**src/rtl/mem_port_arbiter.sv**
```systemverilog
// Arbitrates one single-port memory bus between instruction fetch and the MEM
// stage. Data has priority, fetch is protected against starvation, hung accesses time out.
module mem_port_arbiter #(
  parameter int ADDR_W       = 32,
  parameter int DATA_W       = 32,
  parameter int MAX_WAIT     = 15,
  parameter int STARVE_LIMIT = 4
) (
  input  logic              clk_i,
  input  logic              rst_i,
  input  logic              if_req_i,
  input  logic [ADDR_W-1:0] if_addr_i,
  output logic              if_gnt_o,
  output logic              if_rvalid_o,
  output logic [DATA_W-1:0] if_rdata_o,
  input  logic              d_req_i,
  input  logic              d_we_i,
  input  logic [ADDR_W-1:0] d_addr_i,
  input  logic [DATA_W-1:0] d_wdata_i,
  input  logic [3:0]        d_be_i,
  output logic              d_gnt_o,
  output logic              d_rvalid_o,
  output logic [DATA_W-1:0] d_rdata_o,
  output logic              err_o,
  output logic              mem_req_o,
  output logic              mem_we_o,
  output logic [ADDR_W-1:0] mem_addr_o,
  output logic [DATA_W-1:0] mem_wdata_o,
  output logic [3:0]        mem_be_o,
  input  logic              mem_ack_i,
  input  logic [DATA_W-1:0] mem_rdata_i,
  output logic              stall_if_o,
  output logic              stall_mem_o
);

  typedef enum logic [1:0] {IDLE, IBUSY, DBUSY} state_t;

  state_t     state;
  logic [7:0] wait_cnt;
  logic [3:0] starve_cnt;
  logic       starve_full;
  logic       idle;
  logic       last_wait;

  assign idle        = (state == IDLE);
  assign starve_full = (starve_cnt == 4'(STARVE_LIMIT));
  assign last_wait   = (wait_cnt == 8'(MAX_WAIT - 1));

  // Data wins a tie unless fetch has already lost STARVE_LIMIT times in a row.
  assign if_gnt_o = idle & if_req_i & (~d_req_i | starve_full);
  assign d_gnt_o  = idle & d_req_i & ~if_gnt_o;

  assign stall_if_o  = (if_req_i & ~if_gnt_o) | (state == IBUSY);
  assign stall_mem_o = (d_req_i & ~d_gnt_o) | (state == DBUSY);

  always_ff @(posedge clk_i or negedge rst_i) begin
    if (!rst_i) begin
      state       <= IDLE;
      wait_cnt    <= '0;
      starve_cnt  <= '0;
      mem_req_o   <= 1'b0;
      mem_we_o    <= 1'b0;
      mem_addr_o  <= '0;
      mem_wdata_o <= '0;
      mem_be_o    <= '0;
      if_rvalid_o <= 1'b0;
      if_rdata_o  <= '0;
      d_rvalid_o  <= 1'b0;
      d_rdata_o   <= '0;
      err_o       <= 1'b0;
    end else begin
      if_rvalid_o <= 1'b0;
      d_rvalid_o  <= 1'b0;
      err_o       <= 1'b0;
      unique case (state)
        IDLE: begin
          if (if_gnt_o) begin
            state       <= IBUSY;
            mem_req_o   <= 1'b1;
            mem_we_o    <= 1'b0;
            mem_addr_o  <= if_addr_i;
            mem_wdata_o <= '0;
            mem_be_o    <= 4'hF;
            wait_cnt    <= '0;
            starve_cnt  <= '0;
          end else if (d_gnt_o) begin
            state       <= DBUSY;
            mem_req_o   <= 1'b1;
            mem_we_o    <= d_we_i;
            mem_addr_o  <= d_addr_i;
            mem_wdata_o <= d_wdata_i;
            mem_be_o    <= d_be_i;
            wait_cnt    <= '0;
            if (if_req_i && !starve_full)
              starve_cnt <= starve_cnt + 4'd1;
          end
        end
        IBUSY, DBUSY: begin
          // An ack in the final wait cycle still completes normally.
          if (mem_ack_i) begin
            state     <= IDLE;
            mem_req_o <= 1'b0;
            if (state == IBUSY) begin
              if_rvalid_o <= 1'b1;
              if_rdata_o  <= mem_rdata_i;
            end else begin
              d_rvalid_o <= 1'b1;
              d_rdata_o  <= mem_we_o ? '0 : mem_rdata_i;
            end
          end else if (last_wait) begin
            state     <= IDLE;
            mem_req_o <= 1'b0;
            err_o     <= 1'b1;
            if (state == IBUSY) begin
              if_rvalid_o <= 1'b1;
              if_rdata_o  <= '0;
            end else begin
              d_rvalid_o <= 1'b1;
              d_rdata_o  <= '0;
            end
          end else begin
            wait_cnt <= wait_cnt + 8'd1;
          end
        end
        default: state <= IDLE;
      endcase
    end
  end

endmodule

```
**config.mk**
```make
export PLATFORM = asap7
export DESIGN_NAME = mem_port_arbiter
export DESIGN_NICKNAME = d
export VERILOG_FILES = /design/src/rtl/mem_port_arbiter.sv
export SDC_FILE = /design/constraint.sdc
export NUM_CORES = 1
export LEC_CHECK = 0
export ABC_AREA = 1
export ABC_CLOCK_PERIOD_IN_PS = 200
export BUFFER_PORTS_ARGS = -buffer_cell BUFx2_ASAP7_75t_R
export CORE_MARGIN = 2
export CORE_UTILIZATION = 45
export CORNER = BC
export DETAILED_ROUTE_END_ITERATION = 10
export HOLD_SLACK_MARGIN = 10.0
export MAX_ROUTING_LAYER = M5
export PLACE_DENSITY = 0.86
export RECOVER_POWER = 50
export SLEW_MARGIN = 20
export SYNTH_ARGS = -nofsm -noshare
export SYNTH_HDL_FRONTEND = slang
export SYNTH_SLANG_ARGS = --single-unit
```
**constraint.sdc**
```tcl
# times in ps, capacitances in fF
create_clock -name clk_i -period 200 [get_ports clk_i]
set_clock_uncertainty 15 [all_clocks]
set_input_delay 10 -clock clk_i [delete_from_list [all_inputs] [get_ports clk_i]]
set_output_delay 10 -clock clk_i [all_outputs]
set_load 1 [all_outputs]
```
[Word-level counts from Yosys, hierarchy flattened]
Index checks and enable logic that the tools add are counted.
Word-level totals
  output and inout port bits: 141
  word-level logic and storage cells: 97
  input port bits: 138
  register bits after elaboration: 151
Operators by class
  muxes and demuxes: 46
  bitwise logic cells: 13
  equality and inequality tests: 8
  reductions and logical operators: 15
  add/subtract/negate cells: 2
Operators with widths (number)
  $mux W32: 13
  $mux W8: 4
  $mux W4: 5
  $mux W1: 17
  $pmux W8 S2: 1
  $reduce_and A3 Y1: 4
  $add A8 B1 Y8 const B: 1
  $eq A8 B4 Y1 const B: 1
  $mux W2: 4
  $reduce_bool A2 Y1: 4
  $and A1 B1 Y1: 6
  $ne A3 B3 Y1 const B: 2
  $add A4 B1 Y4 const B: 1
  $eq A4 B3 Y1 const B: 1
  $ne A2 B2 Y1 const B: 2
  $not A1 Y1: 4
  $pmux W2 S2: 1
  $reduce_and A2 Y1: 2
  $reduce_and A4 Y1: 1
  $or A1 B1 Y1: 3
  $eq A2 B1 Y1 const B: 1
  $eq A2 B2 Y1 const B: 1
  $logic_not A2 Y1: 1
  $pmux W1 S2: 1
  3 further kinds: 3

[Logic depth before layout (Yosys ltp)]
Gate-level depths: netlist of run 1.
  word-level depth: 8
  gate-level depth with buffers: 9
  mapped depth without buffers: 8

[Worst setup path before layout of run 1]
OpenSTA, ideal clock, no wires.
  kind: register -> register
  start point: register state[0]
  end point: register mem_addr_o[11]
  buffers on the path: 2
  data arrival time: 174.4 ps
  period minus slack after synthesis: 204.7 ps
  library setup time: 15.3 ps
  cell stages (with the launch flop): 8
  setup slack: -4.7 ps
  required time: 169.7 ps
  cell sequence: DFFASRHQNx1 NAND2x1 NOR2x1 NAND2x1 BUFx3 BUFx3 AOI21x1 AOI22x1
On the way
  word-level cells in the longest chain between the ends: 7
  elaborated cells between the ends (all ways): 9
  classes of those cells: mux: 1; bitwise: 5; reduce/logical: 3
RTL lines
  start: declaration: line 38  | state_t state;
  start signal: assignment: line 58  | state <= IDLE;
  start signal: assignment: line 78  | state <= IBUSY;
  start signal: assignment: line 87  | state <= DBUSY;
  $logic_not A2 Y1 (*): line 45, 75
  $and A1 B1 Y1 (2 in series): line 50  | assign if_gnt_o = idle & if_req_i & (~d_req_i | starve_full);
  $not A1 Y1: line 51  | assign d_gnt_o = idle & d_req_i & ~if_gnt_o;
  $and A1 B1 Y1: line 51
  $reduce_bool A2 Y1 (no source line)
  $reduce_and A2 Y1 (no source line)
  end signal: assignment: line 81  | mem_addr_o <= if_addr_i;
  end signal: assignment: line 90  | mem_addr_o <= d_addr_i;
  end: declaration: line 27  | output logic [ADDR_W-1:0] mem_addr_o,
Mark *: on every way between the ends. The rest lies on a longest branch, timed or not.
A chain may end at the register's enable or synchronous reset.

[Worst setup path in the final report of run 1]
  start point: register starve_cnt[3]
  end point: output port stall_mem_o
On the way
  word-level cells in the longest chain between the ends: 8
RTL lines
  start: declaration: line 40  | logic [3:0] starve_cnt;
  start signal: assignment: line 95  | starve_cnt <= starve_cnt + 4'd1;
  $eq A4 B3 Y1: line 46  | assign starve_full = (starve_cnt == 4'(STARVE_LIMIT));
  $or A1 B1 Y1: line 50
  $and A1 B1 Y1: line 50
  $not A1 Y1: line 51
  $and A1 B1 Y1: line 51
  $not A1 Y1: line 54  | assign stall_mem_o = (d_req_i & ~d_gnt_o) | (state == DBUSY);
  $and A1 B1 Y1: line 54
  $or A1 B1 Y1: line 54
  end: declaration: line 33  | output logic stall_mem_o
No other way between the ends.

==> results of run 1 <==
==> cells by family (layout without fill, tap and decap cells) <==
logic type	count (synthesis)	count (layout)	share of synthesized area
and+or+nand+nor	178	178	0.152
buffers and inverters	239	1215	0.112
xor gates and xnor gates	3	3	0.00442
DFF	151	151	0.526
other	1	151	0.000402
AOI/OAI and AO/OA	188	188	0.206
==> what timing repair did <==
action,CTS,global route
setup buffers,9,33
endpoints found under the setup margin,4,106
hold buffers,272,335
pin swaps,14,31
endpoints found under the hold margin,301,149
cloned,3,14
gates resized for setup,24,69
==> final timing paths <==
check | to | slack, ps | startpoint | cells after the start
setup / recovery | stall_mem_o | -45 | starve_cnt[3] | 7
hold / removal | mem_addr_o[27] | -30 | d_addr_i[27] | 5
setup reg to reg | mem_addr_o[16] | -39 | starve_cnt[3] | 11
hold reg to reg | d_rdata_o[9] | 23 | d_rdata_o[9] | 1
max in group asynchronous | mem_wdata_o[30] | 102 | rst_i | 7
min in group asynchronous | d_rdata_o[13] | 18 | rst_i | 7
==> Yosys cell counts, types with 19 or more instances <==
library cell    n  area share
AND3x1         68       0.055
AO21x1         40       0.032
AO22x1         37       0.045
AOI21x1        34       0.036
AOI22x1        37       0.050
BUFx2          32       0.021
DFFASRHQNx1   151        0.53
INVx1         187       0.075
NAND2x1        45       0.036
NOR2x1         19       0.015
OAI21x1        35       0.037
OR4x1          32       0.030
==> layout make-up <==
cell class | count | area share
clock inverters | 10 | 0.00433
clock buffers | 21 | 0.0194
multi-input cells | 369 | 0.200
repair buffers | 994 | 0.396
inverters | 190 | 0.0424
well taps | 114 | 0.0167
flip-flops and latches | 151 | 0.288
tie cells | 151 | 0.0332
==> routing by layer <==
layer,part of all wire,track usage,vias to the layer above,routed length (um)
M1,-,-,4525,-
M2,0.26,0.227,6883,1370
M3,0.50,0.211,1722,2620
M4,0.16,0.0681,293,855
M5,0.067,0.0344,0,347
M6,0,-,0,0
M7,0,-,-,0
==> sequential cells by signal (all words and copies together), names as in the netlist <==
name / flops
mem_addr_o: 32
mem_be_o: 4
err_o: 1
wait_cnt: 8
mem_req_o: 1
if_rdata_o: 32
d_rdata_o: 32
d_rvalid_o: 1
mem_we_o: 1
starve_cnt: 4
state: 2
mem_wdata_o: 32
if_rvalid_o: 1
==> power by group <==
group | internal (mW) | switching (mW)
registers | 1.86 | 0.353
clock network | 0.558 | 0.483
logic | 1.95 | 1.93
==> layout by cell type, fill, tap and decap left out, types with 10 or more instances in the layout <==
master	count
AO21x1	39
AO22x1	27
AOI22x1	37
BUFx2	888
OR4x1	32
BUFx3	58
INVx1	185
TIEHIx1	151
AOI21x1	34
NAND2x1	41
AO22x2	10
BUFx6f	25
BUFx12f	17
NOR2x1	19
BUFx10	16
DFFASRHQNx1	151
OAI21x1	35
AND3x1	68
==> worst register-to-register path, stage delays in order, from the launching register on <==
cell and delay [ps]:
DFFASRHQNx1 45, INVx1 15, NOR2x1 9, AO21x2 21, NAND2x2 21, BUFx3 19
BUFx6f 14, BUFx12f 15, BUFx6f 14, BUFx6f 13, AOI21x1 10, AOI22x1 13
==> per-stage QoR <==
step | hold WS, ps | worst slack, ps | util
after global placement | 4.11 | 8.66 | 0.592
after detailed placement | 4.29 | 6.57 | 0.592
final | -30.5 | -45.4 | 0.834
after CTS | -55.4 | -38.7 | 0.703
after floorplan | -21.9 | -0.932 | -
after global routing | -32.9 | -52.7 | 0.834
==> qor.csv, run 1 <==
stage,metric,value,unit
power,power.density,35800,nW/um^2
clocking,numCtsBuffers,17,
power,peakVddDrop,13.3,mV
drt,wire_per_inst,2.60,um
clocking,clock-sinks,151,
finish,finalInstanceArea,199,um^2
timing,setup_ws,-45.4,ps
worst_hold_path,worstHoldPathType,in2reg,
global_route,grt_pass1_vias,9929,
worst_setup_path,path_class,reg2out,
clocking,cts_buffer_depth,2,
worst_setup_path,cp_slowest_cell,DFFASRHQNx1,
timing,fin_crit,245,ps
drt,viasPerCell,6.71,
timing,setup_viol,116,
worst_setup_path,slowest_delay,45,ps
clocking,clk_latency,63,ps
die,fp.coreArea,239,um^2
timing,relSlewSlack,0.622,
finish,seqCellArea,57.2,um^2
worst_setup_path,critical-path-top-cell-by-count,NAND2x2,
timing,rsz0062_at_grt,true,
run_status,run_status,"finished, violations left",
drt,final_antenna_net_count,0,
logic_synthesis,ys.flop_type,DFFASRHQNx1,
placed_design,gp_congestion,0.615,
timing,slew_violations,0,
placed_design,io_buffers,278,
die,chipWidth,19.6,um
drt,drtIter0Drc,245,
power,leakage,105,nW
die,die-area,382,um^2
finish,nNetsFinal,2012,
timing,holdWs,-30.5,ps
global_route,grt_pass1_wl,5400,um
finish,drive_gt1_frac,0.564,
logic_synthesis,synthDistinctLibCells,24,
worst_setup_path,worstPathCellList,"INVx1, NOR2x1, AO21x2, NAND2x2, NAND2x2, AO22x2, BUFx6f",
timing,tightest_slew,121,ps
global_route,grt_max_degree,34,
worst_setup_path,crit_required,175,ps
global_route,track_usage,0.143,
logic_synthesis,yosysSeqAreaShare,0.526,
clocking,cts_htree_levels,4,
placed_design,dp.cells,1307,
die,num_rows,57,
timing,tns,-1692,ps
finish,fin_cells,2000,
logic_synthesis,netlist_instances,760,
finish,fillers,681,
logic_synthesis,ys_ff_latch,151,
clocking,root_buffer,BUFx4,
clocking,clkTransAtPathRegs,17,ps
placed_design,place_area,141,um^2
placed_design,dp_hpwl,2360,um
drt,wl,5200,um
logic_synthesis,yosysWarningCount,1,
logic_synthesis,async_flop_share,1.00,
worst_setup_path,path_buf_inv,2,
worst_setup_path,path_max_fanout,5,
die,start_util,0.456,
clocking,cts_tree,done,
die,die_h,19.6,um
finish,area_growth,82.6,%
drt,drc_errors,0,
worst_setup_path,path_delay_family,flip-flops,
worst_setup_path,worst_setup_path_end_kind,primary output,
drt,firstDrtPassIters,4,
worst_setup_path,crit_arrival,220,ps
job,cap_viol_max_count,0,
power,total_power,7.13,mW
logic_synthesis,netlist_area,109,um^2
timing,fin_crit_sh,1.23,
drt,num_vias,13400,
global_route,overflow,0,
logic_synthesis,syn_avg_cell_area,0.143,um^2
timing,hold_viol_final,34,
finish,diodes,0,
timing,fmax,4.08,GHz
run_status,violations,"negative hold slack, negative setup slack",
die,io_pins,279,
finish,multi_input_area,39.8,um^2
worst_setup_path,startpoint_type,register,
Power figures use the tool's default switching activity.
==> run 2, diff against run 1 <==
- CTS_BUF_LIST: default -> BUFx8_ASAP7_75t_R
==> qor.csv, run 2 (synthesized netlist as in run 1, its figures left out) <==
stage,metric,value,unit
power,power.density,35000,nW/um^2
worst_setup_path,path_class,reg2reg,
worst_setup_path,worst-path-stages,10,
drt,wl_m2,1310,um
drt,num_vias,13300,
placed_design,pre_cts_slack,6.57,ps
drt,wl,5070,um
clocking,clock-sinks,151,
drt,final_antenna_net_count,0,
worst_setup_path,cp_slowest_cell,DFFASRHQNx1,
drt,wire_per_inst,2.56,um
timing,fin_crit_sh,1.15,
finish,fin_cells,1977,
finish,drive_gt1_frac,0.553,
timing,slew_violations,0,
run_status,run_status,"finished, violations left",
placed_design,dp_hpwl,2360,um
global_route,track_usage,0.142,
placed_design,dp.cells,1307,
global_route,gr-usage-m4,0.0642,
global_route,grt_max_degree,34,
worst_setup_path,critical-path-top-cell-by-count,BUFx6f,
placed_design,io_buffers,278,
drt,wl_m3,2570,um
power,power_switching,2.71,mW
clocking,clkTransAtPathRegs,16,ps
placed_design,gp_congestion,0.615,
worst_hold_path,worstHoldPathType,in2reg,
clocking,root_buffer,BUFx8,
clocking,cts_buffer_depth,2,
die,chipWidth,19.6,um
worst_setup_path,slowest_delay,45,ps
worst_setup_path,worstPathCellList,"INVx1, NOR2x1, AO21x2, NAND2x2, BUFx3, BUFx6f, BUFx6f, BUFx12f, AOI21x1, AOI22x1",
die,fp.coreArea,239,um^2
job,cap_viol_max_count,0,
drt,viasPerCell,6.74,
clocking,numCtsBuffers,17,
timing,holdWs,-15.2,ps
global_route,overflow,0,
power,clkPwrFrac,0.136,
timing,relSlewSlack,0.649,
power,leakage,100,nW
clocking,cts_tree,done,
worst_setup_path,reg2reg_depth,10,
timing,rsz0062_at_grt,true,
global_route,grt_pass1_vias,9986,
worst_setup_path,crit_required,219,ps
die,die-area,382,um^2
global_route,grtUsagem3,0.211,
worst_setup_path,path_max_fanout,5,
clocking,clk_latency,49,ps
die,start_util,0.456,
power,peakVddDrop,13.2,mV
timing,setup_ws,-30.7,ps
finish,area_growth,79.1,%
timing,fin_crit,231,ps
timing,hold_viol_final,19,
die,num_rows,57,
worst_setup_path,path_buf_inv,5,
power,switching_share,0.396,
global_route,grt-busiest-layer,M2,
worst_setup_path,crit_arrival,250,ps
timing,setup_viol,54,
worst_setup_path,path_delay_family,buffers and inverters,
finish,diodes,0,
worst_setup_path,startpoint_type,register,
clocking,cts_htree_levels,4,
worst_setup_path,worst_setup_path_end_kind,register,
drt,drtIter0Drc,349,
finish,nNetsFinal,1989,
finish,fillers,709,
run_status,violations,"negative hold slack, negative setup slack",
drt,wl_m4,847,um
finish,final_cell_mix,"BUFx2, INVx1, DFFASRHQNx1, TIEHIx1, AND3x1",
global_route,grt_pass1_wl,5360,um
global_route,gr-usage-m2,0.227,
power,seqPwrFrac,0.324,
timing,tightest_slew,112,ps
power,power_frac_comb,0.540,
worst_hold_path,hold_depth,5,
die,die_h,19.6,um
finish,final_common_cell,BUFx2,
power,p_int,4.12,mW
die,io_pins,279,
drt,firstDrtPassIters,4,
timing,fmax,4.33,GHz
drt,drc_errors,0,
==> run 2: repair_timing <==
action / in CTS / in global routing
pin swaps: 14 / 21
resized for setup: 23 / 39
endpoints found under the hold margin: 299 / 142
cloned: 3 / 7
hold buffers: 271 / 331
setup endpoints to repair: 4 / 103
setup buffers: 9 / 21
==> run 2: final timing paths <==
path	startpoint	end	slack, ps
setup / recovery	starve_cnt[3]	mem_addr_o[19]	-31
hold / removal	if_addr_i[5]	mem_addr_o[5]	-15
setup reg to reg	starve_cnt[3]	mem_addr_o[19]	-31
hold reg to reg	d_rdata_o[11]	d_rdata_o[11]	23
max in group asynchronous	rst_i	mem_be_o[1]	55
min in group asynchronous	rst_i	mem_addr_o[14]	17
==> run 2: tightest hold or removal path, cell delays in order <==
cell and delay, ps:
BUFx2 11, BUFx2 13, BUFx2 13, NAND2x1 9, AOI22x1 7
==> run 2: routing by layer <==
| metal | vias to the layer above | part of all wire |
|---|---|---|
| M2 | 6842 | 0.26 |
| M7 | - | 0 |
| M3 | 1717 | 0.51 |
| M5 | 0 | 0.066 |
| M4 | 288 | 0.17 |
| M6 | 0 | 0 |
| M1 | 4479 | - |
==> run 2: power groups by stage <==
stage | Combinational (mW) | Sequential [mW] | Clock (mW)
finish | 3.69 | 2.21 | 0.930
global route | 3.78 | 2.22 | 0.955
CTS | 3.09 | 2.16 | 0.912
detailed placement | 2.80 | 2.18 | 0
global placement | 2.76 | 2.17 | 0
floorplan | 1.76 | 2.15 | 0
==> run 2: metrics by stage <==
step | area, um^2 | power, mW | utilization | TNS [ps]
after floorplan | 116 | 3.91 | - | -25.2
after global placement | 141 | 4.93 | 0.592 | 0
after detailed placement | 141 | 4.98 | 0.592 | 0
after CTS | 167 | 6.16 | 0.701 | -215
after global routing | 195 | 6.96 | 0.818 | -1029
final | 195 | 6.83 | 0.818 | -793
==> run 2: final cells by class <==
class                           instances  area (um^2)  area share
Clock buffer                           19         3.32      0.0170
Inverter                              190         8.44      0.0433
Clock inverter                         12        0.948     0.00486
Tie cell                              151         6.60      0.0339
Tap cell                              114         3.32      0.0170
Timing Repair Buffer                  971         75.4       0.387
Multi-Input combinational cell        369         39.7       0.204
Sequential cell                       151         57.2       0.294
==> run 3, diff against run 2 <==
- TNS_END_PERCENT: default -> 10
==> qor.csv, run 3 (synthesized netlist as in run 1, its figures left out) <==
stage,metric,value,unit
drt,drtIter0Drc,253,
die,fp.coreArea,239,um^2
clocking,cts_tree,done,
worst_setup_path,path_class,reg2out,
placed_design,pre_cts_slack,6.57,ps
worst_setup_path,crit_required,175,ps
timing,fmax,4.33,GHz
drt,firstDrtPassIters,4,
worst_setup_path,startpoint_type,register,
placed_design,io_buffers,278,
run_status,violations,"negative hold slack, negative setup slack",
global_route,grt_pass1_vias,10000,
timing,fin_crit,231,ps
clocking,cts_buffer_depth,2,
die,num_rows,57,
worst_hold_path,hold_depth,5,
finish,final_common_cell,BUFx2,
finish,finalInstanceArea,192,um^2
finish,finalCoreUtilization,0.806,
placed_design,gp_congestion,0.615,
worst_hold_path,worstHoldPathType,in2reg,
die,io_pins,279,
finish,diodes,0,
die,start_util,0.456,
timing,slew_violations,0,
clocking,clkTransAtPathRegs,17,ps
finish,nNetsFinal,1969,
finish,area_growth,76.7,%
worst_setup_path,reg2reg_depth,10,
clocking,numCtsBuffers,17,
worst_setup_path,crit_arrival,206,ps
drt,wl,4840,um
clocking,root_buffer,BUFx8,
global_route,grt_pass1_wl,5360,um
timing,tightest_slew,111,ps
drt,final_antenna_net_count,0,
worst_setup_path,worst_setup_path_end_kind,primary output,
timing,holdWs,-14.1,ps
power,total_power,6.62,mW
die,die_h,19.6,um
worst_setup_path,cp_slowest_cell,DFFASRHQNx1,
worst_setup_path,slowest_delay,45,ps
clocking,clk_latency,49,ps
drt,num_vias,12900,
power,peakVddDrop,12.5,mV
power,power.density,34400,nW/um^2
finish,fillers,752,
timing,rsz0062_at_grt,true,
timing,relSlewSlack,0.653,
drt,wire_per_inst,2.48,um
clocking,clock-sinks,151,
run_status,run_status,"finished, violations left",
worst_setup_path,worstPathCellList,"INVx1, NOR2x1, AO21x2, NAND2x2, BUFx12f, AO21x1, BUFx3",
clocking,cts_htree_levels,4,
timing,setup_viol,55,
drt,viasPerCell,6.60,
placed_design,dp_hpwl,2360,um
power,leakage,97.3,nW
die,die-area,382,um^2
finish,final_cell_mix,"BUFx2, INVx1, DFFASRHQNx1, TIEHIx1, AND3x1",
timing,fin_crit_sh,1.15,
timing,setup_ws,-30.7,ps
finish,drive_gt1_frac,0.549,
drt,drc_errors,0,
global_route,overflow,0,
job,cap_viol_max_count,0,
timing,hold_viol_final,21,
global_route,grt_max_degree,35,
global_route,track_usage,0.141,
die,chipWidth,19.6,um
worst_setup_path,path_max_fanout,5,
placed_design,place_area,141,um^2
run 3: cell types whose count changed in the layout (fill, tap and decap cells not counted), sizes merged:
cell,delta
BUF,-20
run 3: area by class of cell:
type / count / area (um^2) / share of cell area
Sequential cell: 151 / 57.2 / 0.298
Timing Repair Buffer: 951 / 72.8 / 0.379
Tap cell: 114 / 3.32 / 0.0173
Multi-Input combinational cell: 369 / 39.7 / 0.206
Clock inverter: 12 / 0.948 / 0.00493
Tie cell: 151 / 6.60 / 0.0343
Inverter: 190 / 8.43 / 0.0438
Clock buffer: 19 / 3.32 / 0.0173
run 3: final timing paths:
check / from / to / slack, ps
max reg2reg: starve_cnt[3] / mem_addr_o[9] / -25
min: if_addr_i[21] / mem_addr_o[21] / -14
min reg2reg: d_rdata_o[10] / d_rdata_o[10] / 23
max: starve_cnt[3] / stall_if_o / -31
min in group asynchronous: rst_i / d_rdata_o[26] / 17
max in group asynchronous: rst_i / mem_addr_o[19] / 57
run 3: timing repair:
item                                   in CTS  in global routing
endpoints found under the hold margin     299                141
hold buffers                              270                327
setup endpoints to repair                   4                103
setup buffers                               8                 10
pin swaps                                  14                 15
cloned                                      2                  2
gates resized for setup                    23                 19
run 3: worst max-delay path: cells and delay by family (launching register included):
kind / cells / cell delay, ps
flip-flops: 1 / 45
AND/OR/NAND/NOR: 2 / 29
AO/OA/AOI/OAI: 2 / 37
buffers and inverters: 3 / 46
run 3: stage by stage:
step | TNS, ps | std cells
6_report | -771 | 1957
5_1_grt | -1061 | 1957
4_1_cts | -223 | 1618
3_5_place_dp | 0 | 1307
3_3_place_gp | 0 | 1307
2_1_floorplan | -25.2 | 910
run 3: power by group:
part           internal, mW  leakage (nW)  total (mW)  switching (mW)
registers              1.86          17.2        2.21           0.354
clock network         0.459          3.56       0.925           0.466
logic                  1.68          76.5        3.49            1.80
run 3: per-layer routing:
layer | track usage | routed length [um]
M6 | - | 0
M4 | 0.0642 | 768
M3 | 0.208 | 2490
M5 | 0.0333 | 279
M7 | - | 0
M2 | 0.229 | 1300
